--- src/rtl/img_pkg.sv ---
// Shared image constants and FSM state encoding for the frame-buffer
// readback path (img_rd_tx) and the UART image loader (img_rx_wr).
package img_pkg;

  localparam int IMG_W      = 256;
  localparam int IMG_H      = 256;
  localparam int PIX_W      = 16;
  localparam int IMG_ADDR_W = 16;

  // Readback FSM encoding, kept as plain constants for legacy tools
  localparam logic [2:0] ST_IDLE    = 3'd0;
  localparam logic [2:0] ST_RD_REQ  = 3'd1;
  localparam logic [2:0] ST_RD_WAIT = 3'd2;
  localparam logic [2:0] ST_SEND_B0 = 3'd3;
  localparam logic [2:0] ST_WAIT_B0 = 3'd4;
  localparam logic [2:0] ST_SEND_B1 = 3'd5;
  localparam logic [2:0] ST_WAIT_B1 = 3'd6;

  // Select the high or low byte of an RGB565 pixel
  function automatic logic [7:0] pix_byte(input logic [PIX_W-1:0] pix,
                                          input logic sel_hi);
    logic [7:0] b;
    if (sel_hi) begin
      b = pix[15:8];
    end else begin
      b = pix[7:0];
    end
    return b;
  endfunction

endpackage

--- src/rtl/img_rd_tx_if.sv ---
// Control, RAM read port and byte-transmitter handshake of the readback block.
// master = the readback engine, slave = its environment (RAM, UART, host ctrl).
interface img_rd_tx_if
  import img_pkg::*;
#(
  parameter int ADDR_W = IMG_ADDR_W
) ();

  logic              start;
  logic              abort;
  logic              busy;
  logic              done;
  logic              ram_rden;
  logic [ADDR_W-1:0] ram_rdaddr;
  logic [PIX_W-1:0]  ram_rddata;
  logic [7:0]        tx_data;
  logic              send_en;
  logic              tx_done;

  modport master (
    input  start, abort, ram_rddata, tx_done,
    output busy, done, ram_rden, ram_rdaddr, tx_data, send_en
  );

  modport slave (
    output start, abort, ram_rddata, tx_done,
    input  busy, done, ram_rden, ram_rdaddr, tx_data, send_en
  );

endinterface

--- src/rtl/img_rd_tx.sv ---
// Frame-buffer readback: walks the frame RAM from address 0 to IMG_PIXELS-1
// and hands each RGB565 pixel to the UART byte transmitter as two bytes.
// Each byte waits for the transmitter's tx_done before the next one is
// issued, so throughput is set entirely by the UART.
module img_rd_tx
  import img_pkg::*;
#(
  parameter int IMG_PIXELS = IMG_W * IMG_H,
  parameter int ADDR_W     = IMG_ADDR_W,
  parameter int RD_LAT     = 1,
  parameter bit MSB_FIRST  = 1'b1
) (
  input  logic         Clk,
  input  logic         Reset,
  img_rd_tx_if.master  bus
);

  localparam logic [ADDR_W-1:0] LAST_ADDR = ADDR_W'(IMG_PIXELS - 1);
  localparam logic [1:0]        LAT_LAST  = 2'(RD_LAT - 1);

  logic [2:0]        state_r;
  logic [ADDR_W-1:0] addr_r;
  logic [1:0]        lat_cnt_r;
  logic [PIX_W-1:0]  pix_r;
  logic [7:0]        tx_data_r;
  logic              send_en_r;
  logic              rden_r;
  logic              busy_r;
  logic              done_r;
  logic [7:0]        byte0_s;
  logic [7:0]        byte1_s;

  // Byte order on the wire for the held pixel
  always_comb begin
    byte0_s = pix_byte(pix_r, MSB_FIRST);
    byte1_s = pix_byte(pix_r, !MSB_FIRST);
  end

  // Readback FSM with address counter, read-latency counter and pixel hold
  always_ff @(posedge Clk or posedge Reset) begin
    if (Reset) begin
      state_r   <= ST_IDLE;
      addr_r    <= '0;
      lat_cnt_r <= 2'd0;
      pix_r     <= '0;
      tx_data_r <= 8'd0;
      send_en_r <= 1'b0;
      rden_r    <= 1'b0;
      busy_r    <= 1'b0;
      done_r    <= 1'b0;
    end else begin
      rden_r    <= 1'b0;
      send_en_r <= 1'b0;
      done_r    <= 1'b0;
      case (state_r)
        ST_IDLE: begin
          // busy is held through the done cycle so a start there is ignored
          if (done_r) begin
            busy_r <= 1'b0;
          end else if (bus.start) begin
            state_r <= ST_RD_REQ;
            busy_r  <= 1'b1;
            addr_r  <= '0;
            rden_r  <= 1'b1;
          end else begin
            busy_r <= 1'b0;
          end
        end
        ST_RD_REQ: begin
          lat_cnt_r <= 2'd0;
          state_r   <= ST_RD_WAIT;
        end
        ST_RD_WAIT: begin
          if (lat_cnt_r == LAT_LAST) begin
            pix_r   <= bus.ram_rddata;
            state_r <= ST_SEND_B0;
          end else begin
            lat_cnt_r <= lat_cnt_r + 2'd1;
          end
        end
        ST_SEND_B0: begin
          tx_data_r <= byte0_s;
          send_en_r <= 1'b1;
          state_r   <= ST_WAIT_B0;
        end
        ST_WAIT_B0: begin
          if (bus.tx_done) begin
            if (bus.abort) begin
              state_r <= ST_IDLE;
              busy_r  <= 1'b0;
            end else begin
              state_r <= ST_SEND_B1;
            end
          end else begin
            state_r <= ST_WAIT_B0;
          end
        end
        ST_SEND_B1: begin
          tx_data_r <= byte1_s;
          send_en_r <= 1'b1;
          state_r   <= ST_WAIT_B1;
        end
        ST_WAIT_B1: begin
          if (bus.tx_done) begin
            if (bus.abort) begin
              state_r <= ST_IDLE;
              busy_r  <= 1'b0;
            end else if (addr_r == LAST_ADDR) begin
              state_r <= ST_IDLE;
              done_r  <= 1'b1;
              addr_r  <= '0;
            end else begin
              addr_r  <= addr_r + ADDR_W'(1);
              rden_r  <= 1'b1;
              state_r <= ST_RD_REQ;
            end
          end else begin
            state_r <= ST_WAIT_B1;
          end
        end
        default: begin
          state_r <= ST_IDLE;
          busy_r  <= 1'b0;
        end
      endcase
    end
  end

  assign bus.busy       = busy_r;
  assign bus.done       = done_r;
  assign bus.ram_rden   = rden_r;
  assign bus.ram_rdaddr = addr_r;
  assign bus.tx_data    = tx_data_r;
  assign bus.send_en    = send_en_r;

endmodule
--- src/flat_wrapper.sv ---
// flat-port wrapper written by rule: the top's interface ports become plain ports
module img_rd_tx_flat import img_pkg::*;
#(
  parameter int IMG_PIXELS = IMG_W * IMG_H,
  parameter int ADDR_W     = IMG_ADDR_W,
  parameter int RD_LAT     = 1,
  parameter bit MSB_FIRST  = 1'b1
)
  (Clk, Reset, bus_start, bus_abort, bus_ram_rddata, bus_tx_done, bus_busy, bus_done, bus_ram_rden, bus_ram_rdaddr, bus_tx_data, bus_send_en);
  img_rd_tx_if #(.ADDR_W(ADDR_W)) bus_i ();
  input  logic Clk;
  input  logic Reset;
  input wire logic [$bits(bus_i.start)-1:0] bus_start;
  input wire logic [$bits(bus_i.abort)-1:0] bus_abort;
  input wire logic [$bits(bus_i.ram_rddata)-1:0] bus_ram_rddata;
  input wire logic [$bits(bus_i.tx_done)-1:0] bus_tx_done;
  output wire logic [$bits(bus_i.busy)-1:0] bus_busy;
  output wire logic [$bits(bus_i.done)-1:0] bus_done;
  output wire logic [$bits(bus_i.ram_rden)-1:0] bus_ram_rden;
  output wire logic [$bits(bus_i.ram_rdaddr)-1:0] bus_ram_rdaddr;
  output wire logic [$bits(bus_i.tx_data)-1:0] bus_tx_data;
  output wire logic [$bits(bus_i.send_en)-1:0] bus_send_en;
  assign bus_i.start = bus_start;
  assign bus_i.abort = bus_abort;
  assign bus_i.ram_rddata = bus_ram_rddata;
  assign bus_i.tx_done = bus_tx_done;
  assign bus_busy = bus_i.busy;
  assign bus_done = bus_i.done;
  assign bus_ram_rden = bus_i.ram_rden;
  assign bus_ram_rdaddr = bus_i.ram_rdaddr;
  assign bus_tx_data = bus_i.tx_data;
  assign bus_send_en = bus_i.send_en;
  img_rd_tx #(.IMG_PIXELS(IMG_PIXELS), .ADDR_W(ADDR_W), .RD_LAT(RD_LAT), .MSB_FIRST(MSB_FIRST)) u_core (.Clk(Clk), .Reset(Reset), .bus(bus_i));
endmodule
--- config.mk ---
export PLATFORM = ihp-sg13g2
export DESIGN_NAME = img_rd_tx_flat
export DESIGN_NICKNAME = d
export VERILOG_FILES = /design/src/rtl/img_pkg.sv /design/src/rtl/img_rd_tx_if.sv /design/src/rtl/img_rd_tx.sv /design/src/flat_wrapper.sv
export SDC_FILE = /design/constraint.sdc
export NUM_CORES = 1
export LEC_CHECK = 0
export BUFFER_PORTS_ARGS = -buffer_cell sg13g2_buf_2
export CAP_MARGIN = 20
export CELL_PAD_IN_SITES_DETAIL_PLACEMENT = 2
export CELL_PAD_IN_SITES_GLOBAL_PLACEMENT = 2
export CORE_ASPECT_RATIO = 1.75
export CORE_MARGIN = 20
export CORE_UTILIZATION = 36
export CTS_CLUSTER_DIAMETER = 80
export CTS_CLUSTER_SIZE = 7
export DETAILED_ROUTE_END_ITERATION = 6
export GPL_TIMING_DRIVEN = 0
export PLACE_DENSITY_LB_ADDON = 0.25
export SYNTH_ARGS = -nofsm -noshare
export SYNTH_HDL_FRONTEND = slang
export SYNTH_SLANG_ARGS = --single-unit
--- constraint.sdc ---
create_clock -name Clk -period 3.1 [get_ports Clk]
set_clock_uncertainty 0.05 [all_clocks]
set_input_delay 0.465 -clock Clk [delete_from_list [all_inputs] [get_ports Clk]]
set_output_delay 0.465 -clock Clk [all_outputs]
set_load 0.03 [all_outputs]
==> impl_metrics.yaml, run 1 <==
run_status:
  status: "finished clean"
synth:
  yosys_warnings: 1
  syn-num-nets: 275
  ys_ff_latch: 49
  syn-cell-area_um2: 4590
  netlist_instances: 254
  synth.avg_cell_area_um2: 18.1
  yosysSeqAreaShare: 0.523
  synth.distinct_cells: 30
finish:
  fin_cells: 340
  layout-drive-gt1-share: 0.200
  final-seq-area_um2: 2400
  multi_input_area_um2: 1930
  final_common_cell: "buf_2"
  mostFrequentLayoutCells: "50 x buf_2, 49 x dfrbpq_1, 31 x buf_1"
  nFillCells: 817
  nNetsFinal: 356
  diodes: 0
  area_growth_pct: 18.4
clock_network:
  numCtsBuffers: 9
  htreeDepth: 3
  cts_root_buffer: "buf_8"
  clockBufferDepth: 2
  cts_hold_buf: 0
  cts.reportedPaths.clkPinSlew_ns: 0.03
  ctsResizeCount: 0
  cts_tree: "built"
  postCtsSetupBuffers: 0
  clock_latency_ns: 0.18
  cts_sinks: 49
placed_design:
  pre_cts_ws_ns: 1.38
  place.gp.congestion: 0.505
  dpl.hpwl_um: 9160
  dp_cells: 324
  io_buffers: 48
critical_path:
  crit_start: "bus_abort"
  path_class: "in2reg"
  crit_top_cell: "buf_2"
  crit_path_top_delay_cell: "nand3b_1"
  reg2reg_from: "u_core.state_r[1]"
  crit_chain: "buf_2, nand3b_1, or2_1, buf_2, buf_8, buf_1, or4_1, o21ai_1"
  critPathLaunchType: "primary input"
  rr_worst_depth: 8
  timing.rr.end: "u_core.bus.ram_rdaddr[7]"
  cp.arrival_ns: 1.53
  worstPathRequired_ns: 3.10
  setup.worst_path.end_class: "flip-flop"
  crit_family: "simple AND/OR/NAND/NOR gates"
  cpPeakStageDelay_ns: 0.23
  worstPathMaxFanout: 8
  r2r_slack_ns: 1.59
  worstPathBufferInverterCount: 4
sta:
  setup_viol: 0
  tightestPinTransition_ns: 0.295
  fin_tns_setup_ns: 0
  worst_slack_ns: 1.57
  post-route-period-util: 0.494
  hold_violations: 0
  fmax_ghz: 0.652
  grt_setup_unrepaired: "no"
  min_period_ns: 1.53
  maxSlewViolCount: 0
  slew_headroom: 0.882
  drv_fanout: 0
floorplan:
  io_pins: 49
  start_util: 0.376
  die_y_um: 189
  core_um2: 12200
  n_tap_cell: 0
  die_area_um2: 23800
  fp.dieW_um: 125
  rows: 38
min_path:
  holdPathStages: 2
  hp-class: "reg2reg"
  min_from: "u_core.bus.busy"
  whs_endpoint: "u_core.bus.busy"
global_routing:
  antenna_found_initial: 0
  grt_busiest_layer: "Metal2"
  gr-usage-metal2: 0.202
  use_metal4: 0
  grt-ovfl-total: 0
  grt.metal3_usage: 0.0903
  grt_pass1_vias: 2446
  grt_start_max_net_pins: 9
  grt_use_total: 0.0698
  grt_pass1_wl_um: 17900
drt:
  wl_metal3_um: 4240
  vias_per_cell: 6.70
  metal4_length_um: 136
  wl_per_cell_um: 33.8
  drcViolationCount: 0
  wirelength_um: 11500
  routed-via-count: 2278
  first_pass_iters: 4
  ant_nets: 0
  drt_iter0_drc: 136
  wl_metal2_um: 7130
power_and_ir_drop:
  p_sw_mw: 0.626
  p_leak_nw: 439
  power.density_nw_per_um2: 419
  clock_power_share: 0.172
  switching_share: 0.275
  ir_worst_vdd_uv: 4420
  seqPwrFrac: 0.526
  internal_power_mw: 1.65
  combinationalPowerShare: 0.302
job:
  maxCapViolations: 0
==> worst reg2reg max path, stage delays in order, from the launching register on <==
cell and delay, ns:
dfrbpq_1 0.18, buf_4 0.08, buf_1 0.15, nor3_2 0.16
nand2_1 0.26, buf_4 0.15, buf_1 0.16, a21oi_1 0.11
o21ai_1 0.08
==> cell type report <==
cell class | count | area share
Sequential cell | 49 | 0.441
Multi-Input combinational cell | 172 | 0.354
Timing Repair Buffer | 70 | 0.109
Clock buffer | 9 | 0.0390
Buffer | 17 | 0.0330
Inverter | 16 | 0.0160
Clock inverter | 7 | 0.00700
==> registers in the layout, indices dropped and copies added, names as in the netlist <==
signal	count
u_core.bus.busy	1
u_core.bus.done	1
u_core.bus.ram_rdaddr	16
u_core.bus.ram_rden	1
u_core.bus.send_en	1
u_core.bus.tx_data	8
u_core.lat_cnt_r	2
u_core.pix_r	16
u_core.state_r	3
==> worst max path at each step <==
stage / cells past startpoint / endpoint
final: 8 / u_core.bus.ram_rdaddr[7]
after global routing: 8 / u_core.bus.ram_rdaddr[7]
after CTS: 8 / u_core.bus.ram_rdaddr[7]
after detailed placement: 8 / u_core.bus.ram_rdaddr[7]
after global placement: 2 / u_core.bus.busy
after floorplan: 1 / u_core.bus.busy
==> routing by layer <==
metal	vias to the layer above	share of wire
Metal3	32	0.37
Metal5	-	0
Metal1	1129	-
Metal4	0	0.012
Metal2	1117	0.62
==> cells in the mapped netlist <==
cell	n	share of area
a21o_1	1	0.0028
a21oi_1	17	0.034
a22oi_1	18	0.043
and2_1	11	0.022
and3_1	1	0.0028
and4_1	4	0.013
buf_1	9	0.014
buf_2	2	0.0040
buf_4	5	0.016
buf_8	1	0.0051
dfrbpq_1	49	0.52
inv_1	16	0.019
mux2_1	26	0.10
nand2_1	11	0.017
nand2b_1	3	0.0059
nand2b_2	1	0.0032
nand3_1	8	0.016
nand3b_1	1	0.0028
nand4_1	9	0.021
nor2_1	6	0.0095
nor2b_1	3	0.0059
nor2b_2	1	0.0028
nor3_1	4	0.0079
nor3_2	1	0.0036
nor4_1	1	0.0024
o21ai_1	30	0.059
or2_1	2	0.0040
or3_1	5	0.014
or4_1	7	0.022
xnor2_1	1	0.0032
==> power by group through the flow <==
stage | Clock (mW) | Combinational [mW] | Sequential (mW)
after floorplan | 0 | 0.419 | 1.24
after global routing | 0.421 | 0.756 | 1.22
after CTS | 0.398 | 0.697 | 1.20
after detailed placement | 0 | 0.690 | 1.21
final | 0.391 | 0.688 | 1.20
after global placement | 0 | 0.635 | 1.21
==> per-stage QoR <==
| stage | hold WS, ns | util | total power [mW] | cell area [um2] |
|---|---|---|---|---|
| floorplan | 0.247 | - | 1.66 | 4590 |
| global placement | 0.240 | 0.412 | 1.84 | 5030 |
| detailed placement | 0.259 | 0.425 | 1.90 | 5190 |
| CTS | 0.270 | 0.446 | 2.30 | 5440 |
| global route | 0.282 | 0.446 | 2.40 | 5440 |
| finish | 0.258 | 0.446 | 2.28 | 5440 |
==> cells by family after synthesis <==
| group | after synthesis | synth area share |
|---|---|---|
| and+or+nand+nor | 79 | 0.175 |
| AOI/OAI and AO/OA | 66 | 0.138 |
| DFF | 49 | 0.523 |
| buffers and inverters | 33 | 0.0581 |
| muxes | 26 | 0.103 |
| xor gates and xnor gates | 1 | 0.00316 |
No activity file was read; power rests on OpenSTA's default activity.
==> run 2: changes to the inputs <==
clock period = 1.6 ns   (was 3.1 ns; I/O delays follow)
==> run 2 against run 1 <==
- critical endpoint is now u_core.bus.ram_rdaddr[14]
- core utilization hardly changed
- final cell count stayed put
- setup slack worse by 1.4 ns
- routed wire length is 0.14% higher
- die area stayed put
- power is 94% higher
- register-to-register slack worse by 1.4 ns
- critical path type is now reg2reg
- design area is 0.10% higher
- combinational power is 95% higher
- sequential share of layout area hardly changed
- via count is 0.57% lower
==> impl_metrics.yaml, run 2 (synthesized netlist as in run 1, its figures left out) <==
power_and_ir_drop:
  power.density_nw_per_um2: 811
  switching_share: 0.275
  internal_power_mw: 3.20
  clock_power_share: 0.172
  seqPwrFrac: 0.525
  p_sw_mw: 1.22
  p_total_mw: 4.42
  ir_worst_vdd_uv: 8600
  combinationalPowerShare: 0.303
  p_leak_nw: 438
global_routing:
  antenna_found_initial: 0
  grt_pass1_wl_um: 17900
  grt_start_max_net_pins: 9
  grt_use_total: 0.0698
  grt-ovfl-total: 0
  grt_pass1_vias: 2446
sta:
  post-route-period-util: 0.902
  min_period_ns: 1.44
  drv_fanout: 0
  maxSlewViolCount: 0
  fmax_ghz: 0.693
  setup_viol: 0
  hold_violations: 0
  grt_setup_unrepaired: "no"
  tightestPinTransition_ns: 0.296
  hold_slack_ns: 0.205
  worst_slack_ns: 0.157
  slew_headroom: 0.882
clock_network:
  cts_hold_buf: 0
  cts_tree: "built"
  numCtsBuffers: 9
  clock_latency_ns: 0.18
  cts_sinks: 49
  clockBufferDepth: 2
  cts_root_buffer: "buf_8"
  htreeDepth: 3
  cts.reportedPaths.clkPinSlew_ns: 0.03
finish:
  final_common_cell: "buf_2"
  layout-drive-gt1-share: 0.206
  nNetsFinal: 356
  final_util: 0.446
  diodes: 0
  mostFrequentLayoutCells: "51 x buf_2, 49 x dfrbpq_1, 30 x buf_1, 30 x o21ai_1, 26 x mux2_1"
  area_growth_pct: 18.5
  finalInstanceArea_um2: 5450
critical_path:
  timing.rr.end: "u_core.bus.ram_rdaddr[14]"
  rr_worst_depth: 8
  crit_chain: "buf_4, buf_1, nor3_2, and2_1, buf_2, buf_2, or4_1, o21ai_1"
  crit_path_top_delay_cell: "or4_1"
  crit_start: "u_core.state_r[1]"
  setup.worst_path.end_class: "flip-flop"
  critPathLaunchType: "flip-flop"
  cpPeakStageDelay_ns: 0.23
  worstPathMaxFanout: 8
  endpoint: "u_core.bus.ram_rdaddr[14]"
  crit_top_cell: "buf_2"
  r2r_slack_ns: 0.16
  path_class: "reg2reg"
  worstPathRequired_ns: 1.60
  cp.arrival_ns: 1.44
  reg2reg_from: "u_core.state_r[1]"
drt:
  vias_per_cell: 6.66
  metal4_length_um: 101
  ant_nets: 0
  wl_metal3_um: 4230
  drcViolationCount: 0
  wl_per_cell_um: 33.9
  wirelength_um: 11500
  drt_iter0_drc: 140
  first_pass_iters: 4
  routed-via-count: 2265
  wl_metal2_um: 7190
floorplan:
  die_y_um: 189
  start_util: 0.376
  fp.dieW_um: 125
  io_pins: 49
  rows: 38
  core_um2: 12200
  n_tap_cell: 0
  die_area_um2: 23800
placed_design:
  pre_cts_ws_ns: 0.0935
  place.gp.congestion: 0.505
  dpl.hpwl_um: 9160
  placement.cell_area_um2: 5190
  io_buffers: 48
min_path:
  min_from: "bus_ram_rddata[12]"
  hp-class: "in2reg"
run_status:
  status: "finished clean"
job:
  maxCapViolations: 0
## run 2: what timing repair did
| action | 4_1_cts | 5_1_grt |
|---|---|---|
| setup endpoints to repair | 0 | 2 |
| resized for setup | 0 | 2 |
| setup buffers | 0 | 0 |
## run 2: routing by layer
| layer | GRT usage | part of all wire |
|---|---|---|
| Metal3 | 0.0903 | 0.37 |
| Metal5 | 0 | 0 |
| Metal4 | 0 | 0.0088 |
| Metal2 | 0.202 | 0.62 |
## run 2: stage by stage
| stage | cells | setup TNS, ns |
|---|---|---|
| global placement | 302 | -9.98 |
| detailed placement | 324 | 0 |
| global route | 340 | 0 |
| CTS | 340 | 0 |
| floorplan | 254 | 0 |
| finish | 340 | 0 |
## run 2: power groups by stage
| stage | sequential [mW] | combinational, mW | clock (mW) |
|---|---|---|---|
| finish | 2.32 | 1.34 | 0.760 |
| global route | 2.36 | 1.47 | 0.816 |
| CTS | 2.33 | 1.35 | 0.772 |
| detailed placement | 2.34 | 1.34 | 0 |
| global placement | 2.34 | 1.23 | 0 |
| floorplan | 2.40 | 0.812 | 0 |
## run 2: worst max-delay path: cells and delay by family (launching register included)
kind                   cells  cell delay, ns
AO/OA/AOI/OAI              1            0.05
buffers and inverters      4            0.54
flip-flops                 1            0.19
AND/OR/NAND/NOR            3            0.47
## run 2: layout make-up
type | instances | area (um2)
timing repair buffer | 70 | 597
multi-input combinational | 172 | 1930
sequential | 49 | 2400
clock buffer | 9 | 212
fill | 817 | 6760
inverter | 16 | 87.1
buffer | 17 | 180
clock inverter | 7 | 38.1
## run 2: worst min path at each step
| stage | endpoint | slack (ns) | cells past startpoint |
|---|---|---|---|
| 6_report | u_core.pix_r[12] | 0.21 | 2 |
| 4_1_cts | u_core.pix_r[12] | 0.19 | 2 |
| 3_3_place_gp | u_core.bus.busy | 0.24 | 2 |
| 3_5_place_dp | u_core.bus.busy | 0.26 | 2 |
| 2_1_floorplan | u_core.pix_r[7] | 0.25 | 1 |
| 5_1_grt | u_core.pix_r[3] | 0.19 | 2 |
==> run 3: changes to the inputs <==
PLACE_DENSITY_LB_ADDON = 0.15   (was 0.25)
SKIP_LAST_GASP = 1   (was not set)
==> run 3 against run 2 <==
- flip-flop and latch count did not move
- non-clock buffer count is the same
- power is essentially flat
- setup slack got worse by 0.034 ns
- core utilization barely moved
- die area is the same
- first-iteration DRC count down 32%
- via count down 0.75%
- global-route usage decreased by 0.20 points
- critical path depth unchanged
- final cell count stayed put
- combinational power about the same
- critical path type unchanged
- largest power group unchanged
==> impl_metrics.yaml, run 3 (synthesized netlist as in run 1, its figures left out) <==
run_status:
  status: "finished clean"
drt:
  routed-via-count: 2248
  top_layer: "Metal4"
  wl_metal2_um: 7120
  ant_nets: 0
  first_pass_iters: 4
  drt_iter0_drc: 95
  vias_per_cell: 6.61
  wl_per_cell_um: 33.6
  drcViolationCount: 0
  wirelength_um: 11400
  metal4_length_um: 138
  wl_metal3_um: 4170
floorplan:
  rows: 38
  start_util: 0.376
  io_pins: 49
  fp.dieW_um: 125
  die_y_um: 189
  core_um2: 12200
  n_tap_cell: 0
  die_area_um2: 23800
critical_path:
  worstPathRequired_ns: 1.61
  crit_top_cell: "buf_1"
  r2r_slack_ns: 0.12
  crit_path_top_delay_cell: "buf_1"
  crit_start: "u_core.state_r[1]"
  path_class: "reg2reg"
  worstPathBufferInverterCount: 4
  cp.arrival_ns: 1.48
  setup.worst_path.end_class: "flip-flop"
  crit_family: "buffers and inverters"
  timing.rr.end: "u_core.bus.ram_rdaddr[14]"
  worstPathMaxFanout: 8
  endpoint: "u_core.bus.ram_rdaddr[14]"
  reg2reg_from: "u_core.state_r[1]"
  path_depth: 8
  crit_chain: "buf_4, buf_1, nor3_2, and2_1, buf_2, buf_1, or4_1, o21ai_1"
  cpPeakStageDelay_ns: 0.20
  critPathLaunchType: "flip-flop"
  rr_worst_depth: 8
clock_network:
  htreeDepth: 3
  clock_latency_ns: 0.18
  cts_tree: "built"
  numCtsBuffers: 9
  cts.reportedPaths.clkPinSlew_ns: 0.03
  cts_root_buffer: "buf_8"
  clockBufferDepth: 2
  cts_hold_buf: 0
  cts_sinks: 49
min_path:
  hp-class: "in2reg"
  holdPathStages: 2
sta:
  fin_tns_setup_ns: 0
  setup_viol: 0
  maxSlewViolCount: 0
  min_period_ns: 1.48
  drv_fanout: 0
  tightestPinTransition_ns: 0.267
  post-route-period-util: 0.923
  grt_setup_unrepaired: "no"
  slew_headroom: 0.893
  hold_violations: 0
  fmax_ghz: 0.677
  hold_slack_ns: 0.206
power_and_ir_drop:
  combinationalPowerShare: 0.304
  clock_power_share: 0.170
  switching_share: 0.275
  p_sw_mw: 1.21
  ir_worst_vdd_uv: 6630
  p_leak_nw: 440
  internal_power_mw: 3.20
  power.density_nw_per_um2: 811
  seqPwrFrac: 0.526
finish:
  area_growth_pct: 18.5
  mostFrequentLayoutCells: "50 x buf_2, 49 x dfrbpq_1, 31 x buf_1"
  diodes: 0
  final_common_cell: "buf_2"
  layout-drive-gt1-share: 0.203
  nNetsFinal: 356
global_routing:
  grt_use_total: 0.0678
  antenna_found_initial: 0
  grt_start_max_net_pins: 9
  grt_pass1_wl_um: 17500
  grt-ovfl-total: 0
  grt_pass1_vias: 2391
placed_design:
  place.gp.congestion: 0.500
  io_buffers: 48
  dpl.hpwl_um: 9010
job:
  maxCapViolations: 0
[run 3: cell types whose count changed in the layout (fill, tap and decap cells not counted)]
cell and change:
buf_2 -1, buf_1 +1
[run 3: power by group through the flow]
stage               Sequential, mW  Clock (mW)  Combinational [mW]
floorplan                     2.40           0               0.812
global placement              2.33           0                1.24
detailed placement            2.34           0                1.34
CTS                           2.32       0.773                1.35
global route                  2.36       0.812                1.46
finish                        2.32       0.750                1.34
[run 3: worst min-delay path by stage]
stage | from | endpoint | slack, ns
6_report | bus_ram_rddata[1] | u_core.pix_r[1] | 0.21
5_1_grt | bus_ram_rddata[1] | u_core.pix_r[1] | 0.19
3_3_place_gp | u_core.bus.busy | u_core.bus.busy | 0.24
4_1_cts | bus_ram_rddata[9] | u_core.pix_r[9] | 0.20
3_5_place_dp | u_core.bus.busy | u_core.bus.busy | 0.25
2_1_floorplan | u_core.pix_r[7] | u_core.pix_r[7] | 0.25
[run 3: final cells by class]
type	instances	area, um2
Inverter	16	87.1
Fill cell	816	6760
Clock buffer	9	212
Timing Repair Buffer	70	595
Sequential cell	49	2400
Buffer	17	180
Clock inverter	7	38.1
Multi-Input combinational cell	172	1930
[run 3: metrics by stage]
step	util	cells	power [mW]	setup slack, ns	cell area [um2]
after floorplan	-	254	3.22	0.245	4590
after global placement	0.412	302	3.57	-0.226	5030
after detailed placement	0.425	324	3.68	0.0685	5190
after CTS	0.446	340	4.45	0.0560	5440
after global routing	0.446	340	4.63	0.0330	5440
final	0.446	340	4.41	0.123	5440
[run 3: routing by layer]
layer | track usage | up-vias
Metal2 | 0.200 | 1079
Metal4 | 0.000391 | 0
Metal1 | - | 1135
Metal5 | 0 | -
Metal3 | 0.0849 | 34
[run 3: repair_timing]
action | 4_1_cts | 5_1_grt
setup endpoints to repair | 0 | 5
setup buffers | 0 | 0
resized for setup | 0 | 1
endpoints found under the hold margin | 0 | 0
[run 3: worst register-to-register path: cells and delay by family (launching register included)]
kind | cells | stage delay [ns]
buffers and inverters | 4 | 0.58
AND/OR/NAND/NOR | 3 | 0.50
flip-flops | 1 | 0.19
AO/OA/AOI/OAI | 1 | 0.05
